[config.mk]
export PLATFORM = asap7
export DESIGN_NAME = whack_round_ctrl_flat
export DESIGN_NICKNAME = d
export VERILOG_FILES = /design/src/rtl/whack_pkg.sv /design/src/rtl/whack_round_ctrl_if.sv /design/src/rtl/btn_debounce.sv /design/src/rtl/whack_round_ctrl.sv /design/src/flat_wrapper.sv
export SDC_FILE = /design/constraint.sdc
export NUM_CORES = 1
export LEC_CHECK = 0
export ABC_CLOCK_PERIOD_IN_PS = 315
export BUFFER_PORTS_ARGS = -buffer_cell BUFx2_ASAP7_75t_R
export CAP_MARGIN = 20
export CORE_ASPECT_RATIO = 1.1
export CORE_MARGIN = 1
export CORE_UTILIZATION = 59
export CORNER = TC
export CTS_CLUSTER_SIZE = 30
export DETAILED_ROUTE_END_ITERATION = 8
export PLACE_DENSITY = 0.88
export SETUP_SLACK_MARGIN = 40.0
export SYNTH_ARGS = -nofsm -noshare
export SYNTH_HDL_FRONTEND = slang
export SYNTH_SLANG_ARGS = --single-unit
[constraint.sdc]
# times in ps, capacitances in fF
create_clock -name clk -period 315 [get_ports clk]
set_input_delay 31.5 -clock clk [delete_from_list [all_inputs] [get_ports clk]]
set_output_delay 31.5 -clock clk [all_outputs]
set_load 3 [all_outputs]
[src/rtl/whack_pkg.sv]
// -----------------------------------------------------------------------------
// whack_pkg
// Shared types and constants for the whack-a-mole round controller:
//   state_t     - round controller FSM states
//   LFSR_TAPS   - feedback mask for x^8+x^6+x^5+x^4+1 (bits 7,5,4,3)
//   SCORE_W     - score width
//   INTERVAL_W  - timer interval width
//   lfsr_step() - one shift of the 8-bit Fibonacci LFSR
// -----------------------------------------------------------------------------
package whack_pkg;

  typedef enum logic [2:0] {
    IDLE,
    ARM,
    WAIT,
    HIT,
    MISS,
    OVER
  } state_t;

  localparam logic [7:0] LFSR_TAPS  = 8'hB8;
  localparam int         SCORE_W    = 8;
  localparam int         INTERVAL_W = 3;

  // Shift left, XOR of the tapped bits enters at bit 0.
  function automatic logic [7:0] lfsr_step(input logic [7:0] value);
    return {value[6:0], ^(value & LFSR_TAPS)};
  endfunction

endpackage

[src/rtl/whack_round_ctrl_if.sv]
// -----------------------------------------------------------------------------
// whack_round_ctrl_if
// Link between the round controller and the countdown timer/display block.
//   reset_signal - timer re-arm (high: timer reloads interval)
//   interval     - timer load value
//   dir          - timer direction (0 = count down)
//   timeout      - one-cycle pulse from the timer when the countdown expires
// master: round controller side; slave: timer side.
// -----------------------------------------------------------------------------
interface whack_round_ctrl_if;
  import whack_pkg::*;

  logic                  reset_signal;
  logic [INTERVAL_W-1:0] interval;
  logic                  dir;
  logic                  timeout;

  modport master (
    output reset_signal,
    output interval,
    output dir,
    input  timeout
  );

  modport slave (
    input  reset_signal,
    input  interval,
    input  dir,
    output timeout
  );

endinterface

[src/rtl/btn_debounce.sv]
// -----------------------------------------------------------------------------
// btn_debounce
// Two-flop synchronizer followed by a stability counter. The accepted level
// flips only after DEB_CYCLES consecutive synchronized samples that all differ
// from the current level; a one-cycle press pulse marks an accepted 0->1 edge.
// Raw edge to press pulse latency is 2 + DEB_CYCLES cycles.
//   clk   - system clock
//   rst_n - synchronous active-low reset
//   raw   - asynchronous button input
//   level - debounced button level
//   press - one-cycle pulse on an accepted rising edge
// -----------------------------------------------------------------------------
module btn_debounce #(
  parameter int DEB_CYCLES = 16
) (
  input  logic clk,
  input  logic rst_n,
  input  logic raw,
  output logic level,
  output logic press
);

  localparam int CNT_W = $clog2(DEB_CYCLES + 1);

  logic             sync1_reg;
  logic             sync2_reg;
  logic             level_reg;
  logic             press_reg;
  logic [CNT_W-1:0] cnt_reg;

  always_ff @(posedge clk) begin
    if (!rst_n) begin
      sync1_reg <= 1'b0;
      sync2_reg <= 1'b0;
      level_reg <= 1'b0;
      press_reg <= 1'b0;
      cnt_reg   <= '0;
    end else begin
      sync1_reg <= raw;
      sync2_reg <= sync1_reg;
      press_reg <= 1'b0;
      if (sync2_reg != level_reg) begin
        // This sample is the DEB_CYCLES-th differing one in a row.
        if (cnt_reg == CNT_W'(DEB_CYCLES - 1)) begin
          level_reg <= sync2_reg;
          press_reg <= sync2_reg;
          cnt_reg   <= '0;
        end else begin
          cnt_reg <= cnt_reg + CNT_W'(1);
        end
      end else begin
        // Any sample matching the current level restarts the run.
        cnt_reg <= '0;
      end
    end
  end

  assign level = level_reg;
  assign press = press_reg;

endmodule

[src/rtl/whack_round_ctrl.sv]
// -----------------------------------------------------------------------------
// whack_round_ctrl
// Game-round controller: arms the countdown timer each round, picks the active
// mole from an LFSR, debounces the player buttons, scores hits, charges misses
// and timeouts against lives, and shortens the timer interval as hits add up.
//   clk        - system clock
//   rst_n      - synchronous active-low reset
//   start_btn  - raw start button (async, active-high)
//   hit_btn    - raw mole buttons (async, active-high)
//   tmr        - timer link (reset_signal/interval/dir out, timeout in)
//   mole       - one-hot active mole LEDs, zero outside WAIT
//   score      - saturating hit count
//   lives      - remaining lives
//   game_over  - high in OVER
// -----------------------------------------------------------------------------
module whack_round_ctrl
  import whack_pkg::*;
#(
  parameter int         NUM_MOLES      = 4,
  parameter int         DEB_CYCLES     = 16,
  parameter int         START_INTERVAL = 5,
  parameter int         MIN_INTERVAL   = 1,
  parameter int         HITS_PER_LEVEL = 4,
  parameter int         LIVES          = 3,
  parameter logic [7:0] LFSR_SEED      = 8'hA5
) (
  input  logic                  clk,
  input  logic                  rst_n,
  input  logic                  start_btn,
  input  logic [NUM_MOLES-1:0]  hit_btn,
  whack_round_ctrl_if.master    tmr,
  output logic [NUM_MOLES-1:0]  mole,
  output logic [SCORE_W-1:0]    score,
  output logic [1:0]            lives,
  output logic                  game_over
);

  localparam int IDX_W = (NUM_MOLES > 1) ? $clog2(NUM_MOLES) : 1;
  localparam int HIT_W = $clog2(HITS_PER_LEVEL + 1);

  localparam logic [INTERVAL_W-1:0] START_IV = INTERVAL_W'(START_INTERVAL);
  localparam logic [INTERVAL_W-1:0] MIN_IV   = INTERVAL_W'(MIN_INTERVAL);

  // Debounced buttons
  logic                 start_press;
  logic                 start_level;
  logic [NUM_MOLES-1:0] hit_press;
  logic [NUM_MOLES-1:0] hit_level;
  logic                 unused_levels;

  btn_debounce #(.DEB_CYCLES(DEB_CYCLES)) u_start_deb (
    .clk   (clk),
    .rst_n (rst_n),
    .raw   (start_btn),
    .level (start_level),
    .press (start_press)
  );

  genvar gi;
  generate
    for (gi = 0; gi < NUM_MOLES; gi++) begin : g_hit_deb
      btn_debounce #(.DEB_CYCLES(DEB_CYCLES)) u_deb (
        .clk   (clk),
        .rst_n (rst_n),
        .raw   (hit_btn[gi]),
        .level (hit_level[gi]),
        .press (hit_press[gi])
      );
    end
  endgenerate

  // Only the press pulses drive the game; levels are not needed here.
  assign unused_levels = ^{start_level, hit_level};

  // Registered state and outputs
  state_t                state_reg;
  logic                  reset_signal_reg;
  logic [INTERVAL_W-1:0] interval_reg;
  logic [NUM_MOLES-1:0]  mole_reg;
  logic [SCORE_W-1:0]    score_reg;
  logic [1:0]            lives_reg;
  logic                  game_over_reg;
  logic [HIT_W-1:0]      hit_cnt_reg;
  logic [7:0]            lfsr_reg;

  logic [NUM_MOLES-1:0]  mole_sel;
  logic                  right_press;
  logic                  wrong_press;
  logic                  hit_event;
  logic                  miss_event;

  always_comb begin
    mole_sel    = NUM_MOLES'(1) << lfsr_reg[IDX_W-1:0];
    right_press = |(hit_press & mole_reg);
    wrong_press = |(hit_press & ~mole_reg);
    // A wrong press anywhere beats a correct one; a correct press beats timeout.
    hit_event   = right_press && !wrong_press;
    miss_event  = wrong_press || (!right_press && tmr.timeout);
  end

  always_ff @(posedge clk) begin
    if (!rst_n) begin
      state_reg        <= IDLE;
      reset_signal_reg <= 1'b1;
      interval_reg     <= START_IV;
      mole_reg         <= '0;
      score_reg        <= '0;
      lives_reg        <= 2'd0;
      game_over_reg    <= 1'b0;
      hit_cnt_reg      <= '0;
      lfsr_reg         <= LFSR_SEED;
    end else begin
      lfsr_reg <= lfsr_step(lfsr_reg);

      case (state_reg)
        IDLE, OVER: begin
          if (start_press) begin
            state_reg        <= ARM;
            score_reg        <= '0;
            lives_reg        <= 2'(LIVES);
            interval_reg     <= START_IV;
            hit_cnt_reg      <= '0;
            game_over_reg    <= 1'b0;
            reset_signal_reg <= 1'b1;
            mole_reg         <= '0;
          end
        end

        ARM: begin
          mole_reg         <= mole_sel;
          reset_signal_reg <= 1'b0;
          state_reg        <= WAIT;
        end

        WAIT: begin
          if (hit_event) begin
            state_reg        <= HIT;
            mole_reg         <= '0;
            reset_signal_reg <= 1'b1;
            if (score_reg != {SCORE_W{1'b1}}) begin
              score_reg <= score_reg + SCORE_W'(1);
            end
            if (hit_cnt_reg == HIT_W'(HITS_PER_LEVEL - 1)) begin
              hit_cnt_reg <= '0;
              if (interval_reg > MIN_IV) begin
                interval_reg <= interval_reg - INTERVAL_W'(1);
              end
            end else begin
              hit_cnt_reg <= hit_cnt_reg + HIT_W'(1);
            end
          end else if (miss_event) begin
            state_reg        <= MISS;
            mole_reg         <= '0;
            reset_signal_reg <= 1'b1;
            lives_reg        <= lives_reg - 2'd1;
          end
        end

        HIT: begin
          state_reg <= ARM;
        end

        MISS: begin
          // lives_reg already holds the decremented value here.
          if (lives_reg == 2'd0) begin
            state_reg     <= OVER;
            game_over_reg <= 1'b1;
          end else begin
            state_reg <= ARM;
          end
        end

        default: begin
          state_reg <= IDLE;
        end
      endcase
    end
  end

  assign tmr.reset_signal = reset_signal_reg;
  assign tmr.interval     = interval_reg;
  assign tmr.dir          = 1'b0;
  assign mole             = mole_reg;
  assign score            = score_reg;
  assign lives            = lives_reg;
  assign game_over        = game_over_reg;

endmodule

[src/flat_wrapper.sv]
// flat-port wrapper written by rule: the top's interface ports become plain ports
module whack_round_ctrl_flat import whack_pkg::*;
#(
  parameter int         NUM_MOLES      = 4,
  parameter int         DEB_CYCLES     = 16,
  parameter int         START_INTERVAL = 5,
  parameter int         MIN_INTERVAL   = 1,
  parameter int         HITS_PER_LEVEL = 4,
  parameter int         LIVES          = 3,
  parameter logic [7:0] LFSR_SEED      = 8'hA5
)
  (clk, rst_n, start_btn, hit_btn, mole, score, lives, game_over, tmr_reset_signal, tmr_interval, tmr_dir, tmr_timeout);
  whack_round_ctrl_if tmr_i ();
  input  logic clk;
  input  logic rst_n;
  input  logic start_btn;
  input  logic [NUM_MOLES-1:0] hit_btn;
  output logic [NUM_MOLES-1:0] mole;
  output logic [SCORE_W-1:0] score;
  output logic [1:0] lives;
  output logic game_over;
  output wire logic [$bits(tmr_i.reset_signal)-1:0] tmr_reset_signal;
  output wire logic [$bits(tmr_i.interval)-1:0] tmr_interval;
  output wire logic [$bits(tmr_i.dir)-1:0] tmr_dir;
  input wire logic [$bits(tmr_i.timeout)-1:0] tmr_timeout;
  assign tmr_reset_signal = tmr_i.reset_signal;
  assign tmr_interval = tmr_i.interval;
  assign tmr_dir = tmr_i.dir;
  assign tmr_i.timeout = tmr_timeout;
  whack_round_ctrl #(.NUM_MOLES(NUM_MOLES), .DEB_CYCLES(DEB_CYCLES), .START_INTERVAL(START_INTERVAL), .MIN_INTERVAL(MIN_INTERVAL), .HITS_PER_LEVEL(HITS_PER_LEVEL), .LIVES(LIVES), .LFSR_SEED(LFSR_SEED)) u_core (.clk(clk), .rst_n(rst_n), .start_btn(start_btn), .hit_btn(hit_btn), .tmr(tmr_i), .mole(mole), .score(score), .lives(lives), .game_over(game_over));
endmodule
Word level (Yosys, flattened, before mapping):

Cells that the tools add are included.

* add/sub/neg operators: 9
* $lt $le $gt $ge: 1
* equal/unequal tests: 26
* shift operators: 1
* muxes and demuxes: 33
* bitwise operators: 9
* reduce and logical (&&, ||, !) cells: 36

Operators with widths (number)
* $mux 3: 11
* $add 5x1->5 const B: 5
* $eq 5x4->1 const B: 5
* $mux 8: 3
* $reduce_and 3->1: 8
* $pmux 8 s2: 1
* $pmux 3 s5: 1
* $reduce_or 3->1: 5
* $mux 4: 3
* $ne 2x1->1 const B: 6
* $pmux 3 s2: 2
* $pmux 4 s3: 1
* $reduce_and 2->1: 6
* $eq 3x2->1 const B: 3
* $add 8x1->8 const B: 1
* $and 4x4->4: 2
* $ne 8x8->1 const B: 1
* $reduce_and 4->1: 2
* $reduce_or 4->1: 2
* $reduce_xor 8->1: 1
* $eq 3x3->1 const B: 2
* $mux 2: 3
* $not 1->1: 6
* $mux 1: 5
* 22 further kinds: 30

* flip-flop bits (word level): 78
* input bits: 8
* output and inout port bits: 20
* logic and storage cells: 149

Longest topological paths before layout:

Gate-level depths: netlist of the first run.

* depth in word-level cells: 8
* depth in mapped cells: 9
* mapped depth without buffers: 6

Cells and area by module:

From an unflattened synthesis of the first run, not the netlist that was laid out.

* cells, all modules: 359
* area, all modules: 47.822 µm²

By module, submodules not included
* whack_round_ctrl: instances 1, cells an instance 194, area each 24.203 µm², sequential area each 9.623 µm²
* btn_debounce: instances 5, cells an instance 33, area each 4.724 µm², sequential area each 2.624 µm²

Worst setup path after synthesis of the first run:

No wires, ideal clock.

* kind: reg2reg
* start point: register u_core.score_reg[0], in the netlist u_core.score[0]
* end point: register u_core.score_reg[4], in the netlist u_core.score[4]
* library setup time: 20.1 ps
* data arrival time: 276.6 ps
* data required time: 294.9 ps
* setup slack: 18.3 ps
* cell stages (with the launch flop): 7
* path buffers: 0
* clock period less this slack: 296.7 ps
* cell sequence: DFFHQNx1 -> OR3x1 -> OR4x2 -> OR3x1 -> AOI21x1 -> OR3x1 -> AND3x2

* word-level cells in the longest chain between the ends: 4
* elaborated cells between the ends (all ways): 7
* classes of those cells: add/sub: 1; eq/ne: 2; mux: 3; reduce/logical: 1

Ends and longest elaborated chain
* start, declared: line whack_round_ctrl.sv:80 `logic [SCORE_W-1:0] score_reg;`
* start signal, assigned: line whack_round_ctrl.sv:141 `score_reg <= score_reg + SCORE_W'(1);`
* $add 8x1->8: line whack_round_ctrl.sv:141
* $mux 8: line whack_round_ctrl.sv:140 `if (score_reg != {SCORE_W{1'b1}}) begin`
* $mux 8: line whack_round_ctrl.sv:136 `if (hit_event) begin`
* $pmux 8 s2: line whack_round_ctrl.sv:115 `case (state_reg)`

Parallel ways exist; a longest one is shown, timed or not. The select of a mux whose other input is x is not followed.
A chain may end at the register's enable or synchronous reset.

Worst setup path after layout of the first run:

* start point: register u_core.state_reg[0]
* end point: register u_core.score_reg[6], in the netlist u_core.score[6]

* word-level cells in the longest chain between the ends: 4
* elaborated cells between the ends (all ways): 10
* classes of those cells: eq/ne: 5; mux: 1; reduce/logical: 4

Ends and longest elaborated chain
* start, declared: line whack_round_ctrl.sv:76 `state_t state_reg;`
* start signal, assigned: line whack_round_ctrl.sv:103 `state_reg <= IDLE;`
* start signal, assigned: line whack_round_ctrl.sv:118 `state_reg <= ARM;`
* start signal, assigned: line whack_round_ctrl.sv:132 `state_reg <= WAIT;`
* $eq 3x3->1 or $logic_not 3->1 (tied branches): line whack_round_ctrl.sv:115
* $reduce_or 2->1: line whack_round_ctrl.sv:115
* $ne 2x2->1 (no source line) or $reduce_bool 2->1 (tied branches)
* $reduce_and 4->1 (no source line)

Parallel ways exist; a longest one is shown, timed or not.

==> results of run 1 <==
==> cell usage in the layout, fill, tap and decap left out, drive strengths merged <==
cell	instances
OA211	10
OA21	8
TIELO	1
XNOR2	2
OR4	3
AO32	5
DFFHQN	78
AO22	3
OA22	2
NAND2	15
INV	52
AO221	1
BUF	67
AND4	4
AOI211	1
OAI22	1
AOI21	3
XOR2	12
NAND3	2
AO33	2
OR3	18
OR2	7
OAI21	10
AOI22	2
AND2	20
AO21	11
AOI221	1
NOR2	14
AND3	40
AND5	2
==> how the worst max path moves through the flow <==
stage,from,to,cells after the start
after floorplan,u_core.score[0],u_core.score[4],6
after global placement,u_core.score[2],u_core.score[4],6
after detailed placement,u_core.score[2],u_core.score[4],6
after CTS,u_core.score[1],u_core.score[2],7
after global routing,u_core.score[2],u_core.score[6],7
final,u_core.state_reg[0],u_core.score[6],6
==> timing repair <==
| action | CTS | global route |
|---|---|---|
| endpoints found under the setup margin | 9 | 10 |
| endpoints found under the hold margin | 5 | 0 |
| pin swaps | 4 | 3 |
| gates resized for setup | 2 | 1 |
| hold buffers | 10 | 0 |
| setup buffers | 5 | 3 |
==> power groups by stage <==
stage	clock network, W	registers [W]	logic, W
6_report	0.000160	0.000299	0.0000215
5_1_grt	0.000171	0.000299	0.0000225
4_1_cts	0.000162	0.000299	0.0000215
3_5_place_dp	0	0.000312	0.0000193
3_3_place_gp	0	0.000312	0.0000190
2_1_floorplan	0	0.000312	0.0000169
==> synthesized netlist by cell type, drive strengths merged <==
master	instances	area [µm²]
OAI22	1	0.1458
TIELO	1	0.04374
NOR2	14	1.225
AOI221	1	0.2041
OR3	18	1.575
DFFHQN	78	22.74
AO32	5	0.5832
AND5	2	0.2333
AO22	3	0.3937
AOI22	2	0.2916
AOI21	3	0.3499
AO33	2	0.2916
OR2	7	0.6124
XNOR2	2	0.3208
OA22	2	0.2916
BUF	12	1.050
AND4	4	0.4082
AOI211	1	0.1750
OA21	8	0.8165
AND3	40	3.514
OAI21	10	1.166
AND2	20	1.750
XOR2	12	1.925
NAND2	15	1.312
OR4	3	0.3353
OA211	10	1.166
AO221	1	0.1458
INV	50	2.202
NAND3	2	0.3208
AO21	11	0.9623
==> stage by stage <==
stage | std cells | worst slack (ps) | power [W] | hold slack [ps]
after CTS | 462 | 35.53 | 0.0004831 | 10.91
after global routing | 465 | 28.48 | 0.0004926 | 7.177
after global placement | 432 | 29.05 | 0.0003312 | 46.34
after floorplan | 340 | 22.07 | 0.0003287 | 37.55
final | 465 | 35.84 | 0.0004811 | 13.33
after detailed placement | 432 | 22.37 | 0.0003316 | 47.18
==> logic make-up after synthesis <==
kind of cell | after synthesis | share of synthesized area [%]
other cells | 1 | 0.09396
xor+xnor | 14 | 4.823
simple gates | 125 | 24.24
flops | 78 | 48.86
compound gates | 60 | 15.00
buf+inv | 62 | 6.984
==> routing by layer <==
layer  routed length (µm)  share of wire (%)  global-route usage [%]  vias up
M1                      -                  -                       -     1243
M2                    271                 38                   15.52     1612
M3                    374                 52                   17.57      122
M4                     53                7.4                   2.928       18
M5                     15                2.1                   2.529        0
M6                      0                  0                       0        0
M7                      0                  0                       0        -
==> worst max-delay path, delay by kind of cell, from the launching register on <==
family / cells / cell delay (ps)
AOI/OAI and AO/OA: 1 / 14
and+or+nand+nor: 4 / 154
buffers and inverters: 1 / 25
DFF: 1 / 73
==> layout make-up <==
cell class              count  area share, %
clock buffers              13          2.278
clock inverters             2         0.3293
inverters                  50          4.171
multi-input cells         199          38.69
flip-flops and latches     78          42.81
well taps                  68          3.732
tie cells                   1        0.08233
repair buffers             54          7.903
==> impl_metrics.json, run 1 <==
{
  "worstRegToRegCells": 6,
  "cpPeakStageDelay_ps": 73,
  "grt_pass1_wl_mm": 1.224,
  "status": "finished, final reports clean",
  "postLayoutCellArea_um2": 53.13,
  "multi_input_area_um2": 20.56,
  "finalCriticalPeriod_ps": 279.2,
  "core.rowCount": 34,
  "insertion_delay_ps": 64,
  "cts_tree": "built",
  "comb_power_share_pct": 4.5,
  "vias": 2995,
  "yosysUniqueCellTypes": 35,
  "worstMarginPinSlew_ps": 104.9,
  "cp_slowest_cell": "DFFHQNx1",
  "die_area_um2": 118.5,
  "syn_nets": 348,
  "die_height_um": 11.32,
  "initial_core_util_pct": 60.20,
  "clock_skew_ps": 6.601,
  "ir_drop_uv": 2324,
  "power.internal_w": 0.0003711,
  "pwr-share-clk_pct": 33.4,
  "hold_violations": 0,
  "slew_headroom_pct": 67.23,
  "grt_overflow_total": 0,
  "power.density_nw_per_um2": 9055,
  "via_per_inst": 6.441,
  "start_kind": "flop",
  "swShare_pct": 22.86,
  "drive_gt1_share_pct": 35.01,
  "drv_cap": 0,
  "nFillCells": 368,
  "route.detailed.drc": 0,
  "arrival_ps": 330,
  "fin_util_pct": 68.70,
  "root_buffer": "BUFx2",
  "switchingPower_w": 0.0001100,
  "fmaxAchievable_mhz": 3582,
  "r2r_slack_ps": 36,
  "netlist_area_um2": 46.55,
  "seqCellArea_um2": 22.74,
  "crit_chain": "INVx1 -> OR3x2 -> OR4x1 -> AND2x2 -> OAI21x1 -> AND3x1",
  "htree_levels": 3,
  "grt_pass1_vias": 2930,
  "nNetsFinal": 401,
  "yosys_warnings": 1,
  "r2r-end": "u_core.score[6]",
  "fin_crit_sh_pct": 88.62,
  "critPathCaptureType": "flop",
  "worstHoldPathCells": 4,
  "clock_path_buffers": 2,
  "numCtsBuffers": 9,
  "synth_seq_area_share_pct": 48.86,
  "report.final.slew_viol_count": 0,
  "hold_path.class": "in2reg",
  "area_growth_pct": 14.12,
  "syn_inst": 340,
  "critPathKind": "reg2reg",
  "placed_cell_area_um2": 50.27,
  "place_congestion": 0.5218,
  "die_w_um": 10.47,
  "cts_sinks": 78,
  "clk_pin_slew_ps": 38,
  "cp.required_ps": 366,
  "antenna_cells": 0,
  "grt_max_degree": 31,
  "routed_wl_um": 715,
  "place.port_buffers": 26,
  "drtPass1Iterations": 3,
  "p_leak_nw": 51.10,
  "rsz0062_at_grt": "yes",
  "worstPathMaxFanout": 5,
  "hold_end": "u_core.u_start_deb.sync1_reg",
  "syn_avg_cell_area_um2": 0.1369,
  "wire_per_inst_um": 1.538,
  "rr_startpoint": "u_core.state_reg[0]",
  "grt_use_total_pct": 7.934,
  "ys_ff_latch": 78,
  "power_frac_seq_pct": 62.2,
  "core-area_um2": 77.33,
  "largest_reg_flops": 20,
  "finalSetupTns_ps": 0,
  "ant_nets": 0,
  "hold_start": "start_btn",
  "drt_iter0_markers": 66,
  "setup_viol": 0,
  "io_pins": 28,
  "post-dp-hpwl_um": 517.5
}
(Power assumes the default switching activity.)
==> inputs of run 2 (changes only) <==
--- a/config.mk
+++ b/config.mk
@@ -10,11 +10,11 @@
 export CAP_MARGIN = 20
 export CORE_ASPECT_RATIO = 1.1
 export CORE_MARGIN = 1
-export CORE_UTILIZATION = 59
+export CORE_UTILIZATION = 51
 export CORNER = TC
 export CTS_CLUSTER_SIZE = 30
 export DETAILED_ROUTE_END_ITERATION = 8
-export PLACE_DENSITY = 0.88
+export PLACE_DENSITY = 0.79
 export SETUP_SLACK_MARGIN = 40.0
 export SYNTH_ARGS = -nofsm -noshare
 export SYNTH_HDL_FRONTEND = slang
==> run 2 against run 1 <==
  * Die area rose by 13%
  * Sequential power barely moved
  * Clock-buffer cell count did not move
  * Sequential share of layout area fell by 0.33 points
  * Power fell by 2.5%
  * Cell count rose by 1.9%
  * Critical path depth did not move
  * Register-to-register slack barely moved
  * Sequential cell count did not move
  * Worst hold slack got worse by 8.8 ps
==> impl_metrics.json, run 2 (synthesized netlist as in run 1, its figures left out) <==
{
  "rr_startpoint": "u_core.score[0]",
  "grt_overflow_total": 0,
  "cp.required_ps": 369,
  "grt_pass1_wl_mm": 1.224,
  "route.detailed.drc": 0,
  "die_height_um": 12.02,
  "initial_core_util_pct": 52.79,
  "hold_violations": 0,
  "grt_use_total_pct": 7.005,
  "r2r-end": "u_core.score[4]",
  "numCtsBuffers": 9,
  "layout.cells.most_common_list": "DFFHQNx1, INVx1, BUFx2",
  "p_leak_nw": 51.78,
  "finalSetupTns_ps": 0,
  "status": "finished, final reports clean",
  "crit_chain": "OR3x1 -> OR4x2 -> OR3x1 -> AOI21x1 -> OR3x1 -> AND3x2",
  "power.density_nw_per_um2": 8761,
  "grt_pass1_vias": 2907,
  "drt_iter0_markers": 61,
  "cp_num_buf_inv": 0,
  "cp_slowest_cell": "DFFHQNx1",
  "clk_pin_slew_ps": 37,
  "report.final.slew_viol_count": 0,
  "cpMostUsedCell": "OR3x1",
  "worstHoldPathCells": 2,
  "fin_crit_sh_pct": 89.00,
  "io_pins": 28,
  "core.rowCount": 36,
  "hold_path.class": "in2reg",
  "routed_wl_um": 724,
  "hold_start": "rst_n",
  "mostFrequentLayoutCell": "DFFHQNx1",
  "via_per_inst": 6.274,
  "clock_skew_ps": 6.320,
  "drive_gt1_share_pct": 36.07,
  "die_w_um": 11.11,
  "critPathCaptureType": "flop",
  "drtPass1Iterations": 4,
  "vias": 2974,
  "die_area_um2": 133.5,
  "slew_headroom_pct": 77.42,
  "arrival_ps": 335,
  "nFillCells": 453,
  "worstPathMaxFanout": 6,
  "crit_family": "simple AND/OR/NAND/NOR gates",
  "worstRegToRegCells": 6,
  "root_buffer": "BUFx2",
  "setup_viol": 0,
  "r2r_slack_ps": 35,
  "post-dp-hpwl_um": 515.7,
  "cts_sinks": 78,
  "clock_path_buffers": 2,
  "antenna_cells": 0,
  "finalCriticalPeriod_ps": 280.4,
  "place.port_buffers": 26,
  "largest_reg_flops": 20,
  "nNetsFinal": 405,
  "grt_max_degree": 22,
  "critPathKind": "reg2reg",
  "htree_levels": 3,
  "fmaxAchievable_mhz": 3567,
  "cts_tree": "built",
  "wire_per_inst_um": 1.527,
  "ant_nets": 0,
  "finalHoldWorstSlack_ps": 4.566,
  "worstMarginPinSlew_ps": 72.27,
  "place_congestion": 0.5372,
  "ir_drop_uv": 1827,
  "drv_cap": 0,
  "cpPeakStageDelay_ps": 60,
  "core-area_um2": 88.18,
  "rsz0062_at_grt": "yes",
  "start_kind": "flop",
  "area_growth_pct": 15.00,
  "insertion_delay_ps": 66,
  "hold_end": "u_core.u_start_deb.cnt_reg[1]"
}
## run 2: layer usage
layer | global-route usage, % | wire length (µm) | vias to the layer above
M1 | - | - | 1252
M2 | 14.19 | 277 | 1573
M3 | 14.18 | 364 | 118
M4 | 2.659 | 54 | 31
M5 | 3.156 | 27 | 0
M6 | 0 | 0 | 0
M7 | 0 | 0 | -
## run 2: worst max path at each step
stage               depth (start not counted)  slack, ps              end            start
floorplan                                   6         22  u_core.score[4]  u_core.score[0]
global placement                            6         29  u_core.score[4]  u_core.score[2]
detailed placement                          6         25  u_core.score[4]  u_core.score[2]
CTS                                         6         36  u_core.score[4]  u_core.score[0]
global route                                6         27  u_core.score[4]  u_core.score[0]
finish                                      6         35  u_core.score[4]  u_core.score[0]
## run 2: cell type report
cell class | instances | area, µm² | area share [%]
Sequential cell | 78 | 22.74 | 42.48
Multi-Input combinational cell | 199 | 20.57 | 38.43
Timing Repair Buffer | 58 | 4.607 | 8.606
Inverter | 50 | 2.216 | 4.139
Tap cell | 72 | 2.100 | 3.922
Clock buffer | 13 | 1.035 | 1.934
Clock inverter | 3 | 0.2187 | 0.4085
Tie cell | 1 | 0.04374 | 0.08170
## run 2: report_power, final
part	internal (W)	leakage, nW	switching, W
sequential	0.000295	17.2	0.00000382
combinational	0.0000114	33.3	0.0000102
clock	0.0000501	1.25	0.0000982
## run 2: metrics by stage
stage	instance area (µm²)	total power, W	util [%]	worst slack [ps]	std cells
final	53.54	0.0004691	60.71	34.64	474
after CTS	52.91	0.0004712	60.00	35.92	467
after floorplan	46.57	0.0003287	-	22.07	340
after global placement	50.39	0.0003316	57.14	29.01	436
after global routing	53.54	0.0004813	60.71	26.82	474
after detailed placement	50.39	0.0003320	57.14	24.98	436
## run 2: worst reg2reg max path: stages (launching register included)
cell	delay, ps
DFFHQNx1	60
OR3x1	38
OR4x2	44
OR3x1	37
AOI21x1	33
OR3x1	31
AND3x2	29
## run 2: repair_timing
| item | in CTS | in global routing |
|---|---|---|
| endpoints found under the hold margin | 5 | 0 |
| pin swaps | 4 | 5 |
| hold buffers | 10 | 0 |
| cloned | 0 | 0 |
| setup buffers | 5 | 7 |
| setup endpoints to repair | 15 | 12 |
| resized for setup | 3 | 1 |
